===== config.mk =====
export PLATFORM = asap7
export DESIGN_NAME = clz_clk
export DESIGN_NICKNAME = d
export VERILOG_FILES = /design/src/rtl/clz_pkg.sv /design/src/rtl/clz_clk_node.sv /design/src/rtl/clz_clk.sv
export SDC_FILE = /design/constraint.sdc
export NUM_CORES = 1
export LEC_CHECK = 0
export BUFFER_PORTS_ARGS = -buffer_cell BUFx3_ASAP7_75t_R
export CAP_MARGIN = 40
export CORE_AREA = 1 1 5.1 5.3
export CORNER = TC
export CTS_BUF_LIST = BUFx8_ASAP7_75t_R BUFx16f_ASAP7_75t_R
export DETAILED_ROUTE_END_ITERATION = 10
export DIE_AREA = 0 0 6.1 6.3
export PLACE_DENSITY = 0.45
export SYNTH_ARGS = -nofsm -noshare
export SYNTH_HDL_FRONTEND = slang
export SYNTH_SLANG_ARGS = --single-unit

===== constraint.sdc =====
# times in ps, capacitances in fF
create_clock -name clk -period 120 [get_ports clk]
set_input_delay 18 -clock clk [delete_from_list [all_inputs] [get_ports clk]]
set_output_delay 18 -clock clk [all_outputs]
set_load 3 [all_outputs]

===== src/rtl/clz_pkg.sv =====
// Shared helpers for the count-leading-zeros unit: width math and default sizing.
package clz_pkg;

    // Ceiling log2; clog2(1) is 0.
    function automatic int unsigned clog2(input int unsigned n);
        int unsigned r;
        int unsigned v;
        r = 0;
        v = 1;
        while (v < n) begin
            v = v << 1;
            r = r + 1;
        end
        return r;
    endfunction

    // Smallest power of two that is >= n.
    function automatic int unsigned next_pow2(input int unsigned n);
        int unsigned v;
        v = 1;
        while (v < n) begin
            v = v << 1;
        end
        return v;
    endfunction

    // Tree level whose outputs get the optional mid-tree register: roughly halfway down.
    function automatic int unsigned pipe_cut(input int unsigned levels);
        return (levels > 1) ? (levels / 2) - 1 : 0;
    endfunction

    localparam int unsigned DefaultBitsIn   = 8;
    localparam int unsigned DefaultPadWidth = next_pow2(DefaultBitsIn);
    localparam int unsigned DefaultCntWidth = clog2(DefaultPadWidth);

endpackage


===== src/rtl/clz_clk_node.sv =====
// Combinational merge node of the leading-zero tree: joins a left (more significant)
// and a right half, each carrying a valid flag and an m-bit count.
module clz_node #(
    parameter int unsigned m = 1
) (
    input  logic         vl,
    input  logic [m-1:0] cl,
    input  logic         vr,
    input  logic [m-1:0] cr,
    output logic         v,
    output logic [m:0]   count
);

    // If the left half holds a 1 its count stands; otherwise the whole left half is
    // zeros, which adds 2^m to the right half's count.
    always_comb begin
        v     = vl | vr;
        count = vl ? {1'b0, cl} : {1'b1, cr};
    end

endmodule


===== src/rtl/clz_clk.sv =====
// Registered count-leading-zeros unit. Result and any-bit-set flag appear one cycle
// after b is sampled. Defining CLZ_CLK_PIPE_EN adds a mid-tree register (latency 2).
module clz_clk
    import clz_pkg::*;
#(
    parameter int unsigned bits_in = 8
) (
    input  logic                       clk,
    input  logic                       rst,
    input  logic [bits_in-1:0]         b,
    output logic                       vout,
    output logic [clog2(bits_in)-1:0]  pout
);

    localparam int unsigned P   = next_pow2(bits_in);
    localparam int unsigned L   = clog2(P);
    localparam int unsigned W   = clog2(bits_in);
    localparam int unsigned Cut = pipe_cut(L);

    logic [P-1:0] b_pad;

    // Pad at the LSB end so zeros below the real bits never change a nonzero count.
    always_comb begin
        b_pad                  = '0;
        b_pad[P-1 -: bits_in]  = b;
    end

    // Level k has P >> (k+1) nodes, each with a (k+1)-bit count. Index 0 is the most
    // significant node of its level.
    for (genvar k = 0; k < L; k++) begin : g_lvl
        localparam int unsigned N = P >> (k + 1);

        logic [N-1:0] v;
        logic [k:0]   c   [N];
        logic [N-1:0] v_s;
        logic [k:0]   c_s [N];

        if (k == 0) begin : g_leaf
            for (genvar j = 0; j < N; j++) begin : g_pair
                assign v[j] = |b_pad[P-1-2*j -: 2];
                assign c[j] = ~b_pad[P-1-2*j];
            end
        end else begin : g_merge
            for (genvar j = 0; j < N; j++) begin : g_node
                clz_node #(
                    .m(k)
                ) u_node (
                    .vl    (g_lvl[k-1].v_s[2*j]),
                    .cl    (g_lvl[k-1].c_s[2*j]),
                    .vr    (g_lvl[k-1].v_s[2*j+1]),
                    .cr    (g_lvl[k-1].c_s[2*j+1]),
                    .v     (v[j]),
                    .count (c[j])
                );
            end
        end

`ifdef CLZ_CLK_PIPE_EN
        if (k == Cut) begin : g_stage
            // Mid-tree register splitting the combinational depth across two cycles.
            always_ff @(posedge clk) begin
                if (rst) begin
                    v_s <= '0;
                    for (int j = 0; j < N; j++) begin
                        c_s[j] <= '0;
                    end
                end else begin
                    v_s <= v;
                    for (int j = 0; j < N; j++) begin
                        c_s[j] <= c[j];
                    end
                end
            end
        end else begin : g_pass
            assign v_s = v;
            for (genvar j = 0; j < N; j++) begin : g_wire
                assign c_s[j] = c[j];
            end
        end
`else
        assign v_s = v;
        for (genvar j = 0; j < N; j++) begin : g_wire
            assign c_s[j] = c[j];
        end
`endif
    end

    logic         v_root;
    logic [L-1:0] c_root;

    assign v_root = g_lvl[L-1].v_s[0];
    assign c_root = g_lvl[L-1].c_s[0];

    // Output register; an all-zero vector reports count 0 rather than the tree's all-ones.
    always_ff @(posedge clk) begin
        if (rst) begin
            vout <= 1'b0;
            pout <= '0;
        end else begin
            vout <= v_root;
            pout <= v_root ? c_root[W-1:0] : '0;
        end
    end

endmodule


Word-level counts from Yosys, hierarchy flattened
Cells that the tools add are included.

storage, ports and cells
  register bits = 4
  latch bits = 0
  memory bits (writable) = 0
  memory bits (read-only) = 0
  bits of input ports = 10
  logic and storage cells = 18
  memories = 0

cells by class
  add/sub/neg operators = 0
  $mul = 0
  div/mod/pow operators = 0
  $lt $le $gt $ge = 0
  equality and inequality tests = 0
  shift-type cells = 0
  mux-type cells = 3
  bitwise logic cells = 8
  reduce and logical (&&, ||, !) cells = 5

operators with widths
  operator            count
  OR reduction 2 bit  5
  NOT 1 bit           5
  two-way mux 2 bit   2
  two-way mux 3 bit   1
  OR 1 bit            3

Logic depth before layout (Yosys ltp)
Gate-level depths: netlist (run 1).

  depth after elaboration = 5
  depth in mapped cells = 3
  mapped depth without buffers = 3

Hierarchy
A second synthesis (run 1) with hierarchy kept.

unflattened totals
  cell total of the unflattened synthesis = 35
  area, all modules = 3.470 um^2

modules (own cells, without submodules)
  module                                            instances  cells an instance  area each (um^2)
  clz_clk                                           1          21                 2.333
  clz_node (g_lvl[1].g_merge.g_node[0].u_node ...)  2          4                  0.321
  clz_node (g_lvl[2].g_merge.g_node[0].u_node)      1          6                  0.496

Worst setup path after synthesis (run 1)
Ideal clock, no wire load.

  path type = input-to-reg
  start point = input b[2]
  end point = register pout[0]
  setup time = 5.7 ps
  arrival time = 119.4 ps
  required time = 114.3 ps
  setup slack = -5.0 ps
  stages = 3
  path through = OR4x1 > OA211x2 > OA21x2

on the way
  word-level cells in the longest chain between the ends = 5

ends and longest elaborated chain
  element                              line                RTL
  from (decl)                          clz_clk.sv:10       input logic [bits_in-1:0] b,
  OR reduction 2 bit (*)               clz_clk.sv:40       assign v[j] = |b_pad[P-1-2*j -: 2];
  OR 1 bit (2 in a row)                clz_clk_node.sv:17  v = vl | vr;
  NOT 1 bit (no source line)           -
  OR reduction 2 bit (no source line)  -
  to (signal assigned)                 clz_clk.sv:101      pout <= v_root ? c_root[W-1:0] : '0;
  to (decl)                            clz_clk.sv:12       output logic [clog2(bits_in)-1:0] pout

Mark *: on every way between the ends. The rest lies on a longest branch, timed or not.
A chain may end at the register's enable or synchronous reset.

Final worst setup path (run 1)
  start point = register pout[2]
  end point = output pout[2]

No word-level cell between the ends.

==> results of run 1 <==
tightest hold or removal path: stages:
cell,delay (ps)
BUFx3_ASAP7_75t_R,13
INVx1_ASAP7_75t_R,7
AND4x2_ASAP7_75t_R,16
placed cells by master (no fill, tap or decap), drive strengths merged:
| cell type | n |
|---|---|
| OA211 | 2 |
| AND3 | 1 |
| AND4 | 1 |
| OA21 | 2 |
| NOR2 | 1 |
| INV | 11 |
| DFFHQN | 4 |
| OR3 | 1 |
| OR4 | 2 |
| BUF | 20 |
what timing repair did:
action	4_1_cts	5_1_grt
hold buffers	0	0
setup endpoints to repair	4	4
gates cloned	0	0
area by class of cell:
type / count / area [sq um] / area share, %
Timing Repair Buffer: 17 / 1.487 / 26.77
Tap cell: 30 / 0.8748 / 15.75
Clock buffer: 3 / 0.5249 / 9.449
Sequential cell: 4 / 1.166 / 21.00
Inverter: 11 / 0.4811 / 8.661
Multi-Input combinational cell: 10 / 1.021 / 18.37
sequential cells by signal (all words and copies together) (netlist names):
| name | cells |
|---|---|
| pout | 3 |
| vout | 1 |
power by group through the flow:
stage,clock network [mW],logic (mW),registers [mW]
2_1_floorplan,0,0.00861,0.0424
3_3_place_gp,0,0.0230,0.0424
3_5_place_dp,0,0.0229,0.0424
4_1_cts,0.103,0.0229,0.0416
5_1_grt,0.105,0.0239,0.0417
6_report,0.101,0.0227,0.0416
worst paths after layout:
check,start,endpoint,cells after the start
max,pout[2]$_SDFF_PP0_,pout[2],2
min,b[7],pout[1]$_SDFF_PP0_,3
per-layer routing:
metal  vias up  wire length (microns)  track usage (%)  part of all wire, %
M1         118                      -                -                    -
M2          93                     17            2.866                   30
M6           0                      0                0                    0
M3          19                     18            3.011                   32
M4           3                     17            4.128                   30
M5           0                      2            1.632                  3.6
M7           -                      0                0                    0
per-stage QoR:
step / utilization, % / instances / hold WS, ps / setup WS [ps]
2_1_floorplan: - / 25 / 26.55 / -5.041
3_3_place_gp: 30.67 / 72 / 44.88 / -23.32
3_5_place_dp: 30.67 / 72 / 44.28 / -24.48
4_1_cts: 33.87 / 75 / 1.737 / -16.42
5_1_grt: 33.87 / 75 / 2.879 / -18.98
6_report: 33.87 / 75 / 1.970 / -15.74
kinds of logic after synthesis:
kind of cell           share of synthesized area, %
DFF                                           43.72
and+or+nand+nor                               21.86
buffers and inverters                         18.03
AOI/OAI and AO/OA                             16.39
==> flow_summary.yaml, run 1 <==
outcome:
  outcome: "complete, but fails checks"
  failed_checks: "setup timing"
timing:
  final.min_clock_period_ps: 135.7
  setup_total_negative_slack_ps: -62.18
  final-hold-violation-count: 0
  finalSetupViolations: 4
  timing.slew.headroom_pct: 92.59
  timing.fmax_mhz: 7367
  fin_ws_ps: -15.74
  tightest_slew_ps: 23.71
  grt_setup_unrepaired: "true"
  finalCritPeriodShare_pct: 113.1
  drv_slew: 0
detailed_routing:
  drt_pass1_iterations: 3
  drt_first_iter_violations: 3
  ant_nets: 0
  post-route-drc-count: 0
  drt_wl_total_microns: 56
  detailroute.via_count: 233
  drt-vias-per-instance: 3.107
  routedWlPerCell_microns: 0.7467
worst_setup_path:
  timing.critical_path.fanout_max: 1
  crit_family: "flip-flops"
  critical-path-slowest-cell: "DFFHQNx1_ASAP7_75t_R"
  critical-path-max-stage-delay_ps: 48
  path_class: "reg2out"
  crit_path_start_kind: "flop"
  critical_path.endpoint_type: "output pin"
  critical_path.cell_chain: "INVx1, BUFx3"
  critical_path_arrival_ps: 118
  required_time_of_the_worst_setup_path_ps: 102
  critical_path_buf_inv_count: 2
synth:
  ys_seq_elements: 4
  synth_nets: 35
  ys_async_sr_fraction_pct: 0
  synth_cell_type_count: 9
  syn_area_per_cell_sq_um: 0.1067
  synth.yosys.seq_area_share_pct: 43.72
  dominantRegCellSynth: "DFFHQNx1_ASAP7_75t_R"
  synth_top_area_share_pct: 43.72
  post-synth-top-count-cell: "INVx1_ASAP7_75t_R"
  post_synthesis_instance_area_sq_um: 2.668
  netlist.top_cell.by_area: "DFFHQNx1_ASAP7_75t_R"
  synth.area.top_cells: "DFFHQNx1_ASAP7_75t_R 44%, INVx1_ASAP7_75t_R 18%, OA211x2_ASAP7_75t_R 8.7%"
  netlist_instances: 25
  yosys_warns: 1
  synth_commonest_cells: "11 x INVx1_ASAP7_75t_R, 4 x DFFHQNx1_ASAP7_75t_R, 2 x OA211x2_ASAP7_75t_R, 2 x OA21x2_ASAP7_75t_R, 2 x OR4x1_ASAP7_75t_R"
layout:
  finalNetCount: 57
  diodes: 0
  final_area_sq_um: 5.555
  syn2layout_area_growth_pct: 108.2
  final_layout_size_suffix_gt1_share_pct: 55.56
  filler_cell_count: 90
pwr:
  power.clock.fraction_pct: 61.2
  total_leakage_power_nw: 4.728
  power.sequential.fraction_pct: 25.1
  power.switching_mw: 0.02634
  power.ir.vdd_worst_uv: 6034
  combinational_power_share_pct: 13.7
  power_density_nw_per_um2: 29840
  cellInternalPower_mw: 0.1394
  report.power.total_mw: 0.1658
  swShare_pct: 15.89
place:
  detailedPlacementHpwl_microns: 52.20
  gp_routability_congestion: 0.4710
  dpl_cell_area_sq_um: 5.030
  port-buffer-count: 13
die:
  core_sq_um: 16.40
  ios: 14
  design.die.area_sq_um: 38.43
  die_h_microns: 6.300
  start_util_pct: 16.27
  die_x_extent_microns: 6.100
  fp-row-count: 15
global_route:
  grt_overflow: 0
  groute.usage.overall_pct: 2.231
  grt_pass1_wl_microns: 96
  pin_count_of_the_biggest_net_entering_global_routing: 4
  grt_pass1_vias: 257
clocking:
  tritoncts: "done"
  cts_num_sinks: 4
  root_buffer: "BUFx8_ASAP7_75t_R"
  htreeDepth: 1
  tritoncts_buffer_count: 3
  ctsResizeCount: 0
  post-cts-setup-buffer-count: 0
  clockBufferDepth: 2
  clk_pin_slew_ps: 9
flow_run:
  max-cap-violations: 0
min_path:
  min-delay-path-class: "in2reg"
Note: power is estimated with default switching activity, not from simulation.
==> run 2, diff against run 1 <==
==> constraint.sdc (replaced) <==
# times in ps, capacitances in fF
create_clock -name clk -period 120 [get_ports clk]
set_input_delay 6 -clock clk [delete_from_list [all_inputs] [get_ports clk]]
set_output_delay 6 -clock clk [all_outputs]
set_load 3 [all_outputs]
==> run 2 against run 1 <==
Compared with the run above:
- the run still ends with setup timing unresolved
- via count increased by 6.4%
- worst setup slack gained 11 ps
- cell area grew 2.6%
- critical path depth unchanged
- worst hold slack improved by 1.7 ps
- non-clock buffer count is 2 higher
- first-iteration DRC count is 100% lower
- wire length is 5.4% higher
- clock power is essentially flat
- critical path type unchanged
- largest cell class unchanged
==> flow_summary.yaml, run 2 (synthesis gave the netlist of run 1 again) <==
clocking:
  clk_pin_slew_ps: 9
  clockBufferDepth: 2
  htreeDepth: 1
  tritoncts_buffer_count: 3
  post-cts-setup-buffer-count: 0
  root_buffer: "BUFx8_ASAP7_75t_R"
  cts_num_sinks: 4
  tritoncts: "done"
  ctsResizeCount: 0
layout:
  leading_cell_type_in_the_layout_fill_and_taps_excluded: "BUFx3_ASAP7_75t_R"
  largest_reg_flops: 3
  filler_cell_count: 89
  regArea_sq_um: 1.166
  final_layout_size_suffix_gt1_share_pct: 57.45
  diodes: 0
  postLayoutCoreUtil_pct: 34.76
  top_register: "pout"
  final_area_sq_um: 5.701
  multi_input_gate_area_sq_um: 1.021
  biggestRegsByFlops: "pout: 3 flops, vout: 1 flops"
  finalNetCount: 59
  most-common-layout-cells: "17 x BUFx3_ASAP7_75t_R, 11 x INVx1_ASAP7_75t_R, 4 x DFFHQNx1_ASAP7_75t_R"
  syn2layout_area_growth_pct: 113.7
worst_setup_path:
  required_time_of_the_worst_setup_path_ps: 114
  critical_path_arrival_ps: 118
  timing.critical_path.fanout_max: 1
  path_class: "reg2out"
  critical_path.endpoint_type: "output pin"
  crit_path_start_kind: "flop"
outcome:
  outcome: "complete, but fails checks"
  failed_checks: "setup timing"
timing:
  timing.fmax_mhz: 8047
  fin_ws_ps: -4.273
  final-hold-violation-count: 0
  tightest_slew_ps: 24.12
  grt_setup_unrepaired: "true"
  drv_slew: 0
  finalCritPeriodShare_pct: 103.6
  timing.slew.headroom_pct: 92.46
  finalSetupViolations: 4
  finalHoldWorstSlack_ps: 3.692
  final.min_clock_period_ps: 124.3
detailed_routing:
  drt-vias-per-instance: 3.221
  drt_first_iter_violations: 0
  detailroute.via_count: 248
  drt_wl_total_microns: 59
  ant_nets: 0
  drt_pass1_iterations: 1
  routedWlPerCell_microns: 0.7662
  post-route-drc-count: 0
die:
  design.die.area_sq_um: 38.43
  fp-row-count: 15
  die_x_extent_microns: 6.100
  die_h_microns: 6.300
  core_sq_um: 16.40
  start_util_pct: 16.27
  ios: 14
global_route:
  grt_util_m2_pct: 3.681
  grt_overflow: 0
  groute.usage.overall_pct: 2.385
  grt_pass1_wl_microns: 102
  grt_pass1_vias: 261
  grt_use_m4_pct: 3.440
  pin_count_of_the_biggest_net_entering_global_routing: 4
  globalRoute.busiestLayer: "M2"
  gr_m3_demand_resource_pct: 3.255
pwr:
  power_density_nw_per_um2: 29270
  total_leakage_power_nw: 4.865
  power.ir.vdd_worst_uv: 5287
place:
  gp_routability_congestion: 0.4666
  port-buffer-count: 13
  dpl_cell_area_sq_um: 5.030
  preCtsSetupSlack_ps: -12.29
flow_run:
  max-cap-violations: 0
min_path:
  min-delay-path-class: "in2reg"
==> run 2: changes by cell type in the layout (fill, tap and decap cells not counted) <==
cell,previous run,this run
BUFx2_ASAP7_75t_R,0,2
==> run 2: area by class of cell <==
class	instances	share of cell area, %
timing repair buffer	19	28.64
tap	30	15.35
sequential	4	20.46
inverter	11	8.440
multi-input combinational	10	17.90
clock buffer	3	9.207
==> run 2: worst paths after layout <==
check	startpoint	to	slack (ps)	cells after the start
worst max-delay path	pout[0]$_SDFF_PP0_	pout[0]	-4	2
worst min-delay path	b[6]	pout[1]$_SDFF_PP0_	4	4
==> run 2: critical path, stage by stage (launching register included) <==
cell                  delay (ps)
DFFHQNx1_ASAP7_75t_R          48
INVx1_ASAP7_75t_R              9
BUFx3_ASAP7_75t_R             21
==> run 2: per-stage QoR <==
step           setup TNS (ps)  cells  total power, mW
2_1_floorplan               0     25          0.05101
3_3_place_gp           -17.57     72          0.06544
3_5_place_dp           -17.42     72          0.06533
4_1_cts                -17.21     77           0.1685
5_1_grt                -27.46     77           0.1720
6_report               -14.57     77           0.1668
==> run 2: layer usage <==
layer | up-vias | share of wire [%] | wire length (microns)
M1 | 122 | - | -
M2 | 102 | 32 | 19
M3 | 20 | 37 | 22
M4 | 4 | 25 | 15
M5 | 0 | 1.7 | 1
M6 | 0 | 0 | 0
M7 | - | 0 | 0
==> run 2: report_power, final <==
| group | internal (mW) | switching (mW) |
|---|---|---|
| combinational | 0.0151 | 0.00875 |
| sequential | 0.0412 | 0.000418 |
| clock | 0.0839 | 0.0174 |
| total | 0.140 | 0.0266 |
==> run 2: timing repair <==
| item | in CTS | in global routing |
|---|---|---|
| endpoints found under the setup margin | 4 | 4 |
| hold buffers | 2 | 0 |
| hold endpoints to repair | 3 | 0 |
==> run 3, diff against run 2 <==
--- a/config.mk
+++ b/config.mk
@@ -12,7 +12,8 @@
 export CTS_BUF_LIST = BUFx8_ASAP7_75t_R BUFx16f_ASAP7_75t_R
 export DETAILED_ROUTE_END_ITERATION = 10
 export DIE_AREA = 0 0 6.1 6.3
-export PLACE_DENSITY = 0.45
+export GPL_TIMING_DRIVEN = 0
+export PLACE_DENSITY = 0.49
 export SYNTH_ARGS = -nofsm -noshare
 export SYNTH_HDL_FRONTEND = slang
 export SYNTH_SLANG_ARGS = --single-unit
==> run 3 against run 2 <==
Compared with the run above:
- the flow still finishes with violations (setup timing)
- wire length decreased by 14%
- combinational power decreased by 11%
- sequential share of layout area up 1.0 points
- worst setup slack improved by 0.41 ps
- total power decreased by 1.5%
- critical path type unchanged
==> flow_summary.yaml, run 3 (synthesis gave the netlist of run 1 again) <==
die:
  design.die.area_sq_um: 38.43
  die_x_extent_microns: 6.100
  die_h_microns: 6.300
  ios: 14
  start_util_pct: 16.27
  core_sq_um: 16.40
  fp-row-count: 15
place:
  gp_routability_congestion: 0.4606
  port-buffer-count: 13
  dpl_cell_area_sq_um: 4.680
  detailedPlacementHpwl_microns: 45.90
clocking:
  tritoncts: "done"
  cts_num_sinks: 4
  ctsResizeCount: 0
  htreeDepth: 1
  clockBufferDepth: 2
  tritoncts_buffer_count: 3
  root_buffer: "BUFx8_ASAP7_75t_R"
  clk_pin_slew_ps: 9
layout:
  finalNetCount: 56
  final_layout_size_suffix_gt1_share_pct: 54.55
  most-common-layout-cells: "13 x BUFx3_ASAP7_75t_R, 11 x INVx1_ASAP7_75t_R, 4 x DFFHQNx1_ASAP7_75t_R"
  syn2layout_area_growth_pct: 103.3
  biggestRegsByFlops: "pout: 3 flops, vout: 1 flops"
  top_register: "pout"
  diodes: 0
  filler_cell_count: 88
  largest_reg_flops: 3
  final_area_sq_um: 5.424
  leading_cell_type_in_the_layout_fill_and_taps_excluded: "BUFx3_ASAP7_75t_R"
global_route:
  grt_use_m4_pct: 2.752
  grt_pass1_wl_microns: 90
  globalRoute.busiestLayer: "M2"
  pin_count_of_the_biggest_net_entering_global_routing: 4
  grt_overflow: 0
  grt_util_m2_pct: 2.866
  grt_pass1_vias: 279
  gr_m3_demand_resource_pct: 2.522
  groute.usage.overall_pct: 2.000
flow_run:
  max-cap-violations: 0
timing:
  grt_setup_unrepaired: "true"
  timing.slew.headroom_pct: 92.65
  finalCritPeriodShare_pct: 103.2
  fin_ws_ps: -3.866
  final-hold-violation-count: 0
  drv_slew: 0
  finalSetupViolations: 4
  timing.fmax_mhz: 8073
  tightest_slew_ps: 23.52
  final.min_clock_period_ps: 123.9
pwr:
  total_leakage_power_nw: 4.565
  power.ir.vdd_worst_uv: 6058
  report.power.total_mw: 0.1644
  power_density_nw_per_um2: 30310
worst_setup_path:
  crit_path_start_kind: "flop"
  required_time_of_the_worst_setup_path_ps: 114
  path_class: "reg2out"
  critical_path.endpoint_type: "output pin"
  timing.critical_path.fanout_max: 1
  critical_path_arrival_ps: 118
detailed_routing:
  drt_first_iter_violations: 0
  detailroute.via_count: 246
  drt-vias-per-instance: 3.324
  post-route-drc-count: 0
  drt_wl_total_microns: 51
  ant_nets: 0
  drt_pass1_iterations: 1
  routedWlPerCell_microns: 0.6892
outcome:
  outcome: "complete, but fails checks"
  failed_checks: "setup timing"
min_path:
  min-delay-path-class: "in2reg"
-- run 3: timing repair --
action | CTS | global route
hold endpoints to repair | 3 | 0
endpoints found under the setup margin | 4 | 4
setup buffers | 0 | 0
hold buffers | 3 | 0
-- run 3: path summary, 6_finish.rpt --
path,slack (ps),to,cells past startpoint,start
worst min-delay path,6,pout[2]$_SDFF_PP0_,4,rst
worst max-delay path,-4,pout[0],2,pout[0]$_SDFF_PP0_
-- run 3: layer usage --
layer  part of all wire [%]  routed length [microns]  vias to the layer above
M5                       12                        6                        0
M4                       25                       13                        8
M3                       29                       15                       19
M6                        0                        0                        0
M2                       31                       16                      103
M7                        0                        0                        -
M1                        -                        -                      116
-- run 3: area by class of cell --
type | instances | area, sq um | share of cell area [%]
timing repair buffer | 16 | 1.356 | 25.00
sequential | 4 | 1.166 | 21.51
multi-input combinational | 10 | 1.021 | 18.82
tap | 30 | 0.8748 | 16.13
clock buffer | 3 | 0.5249 | 9.677
inverter | 11 | 0.4811 | 8.871
-- run 3: report_power, final --
group	internal, mW	switching [mW]
clock network	0.0839	0.0176
registers	0.0412	0.000402
logic	0.0130	0.00822
total	0.138	0.0262
-- run 3: worst max-delay path: stages, from the launching register on --
cell	delay [ps]
DFFHQNx1_ASAP7_75t_R	48
INVx1_ASAP7_75t_R	9
BUFx3_ASAP7_75t_R	21
-- run 3: through the flow --
stage	TNS, ps	utilization (%)	hold WS, ps	setup slack (ps)	cells
2_1_floorplan	0	-	14.55	6.959	25
3_3_place_gp	-20.96	28.53	32.49	-14.62	68
3_5_place_dp	-20.63	28.53	32.45	-14.60	68
4_1_cts	-15.55	33.07	6.406	-4.141	74
5_1_grt	-26.82	33.07	7.714	-7.265	74
6_report	-14.20	33.07	6.017	-3.866	74
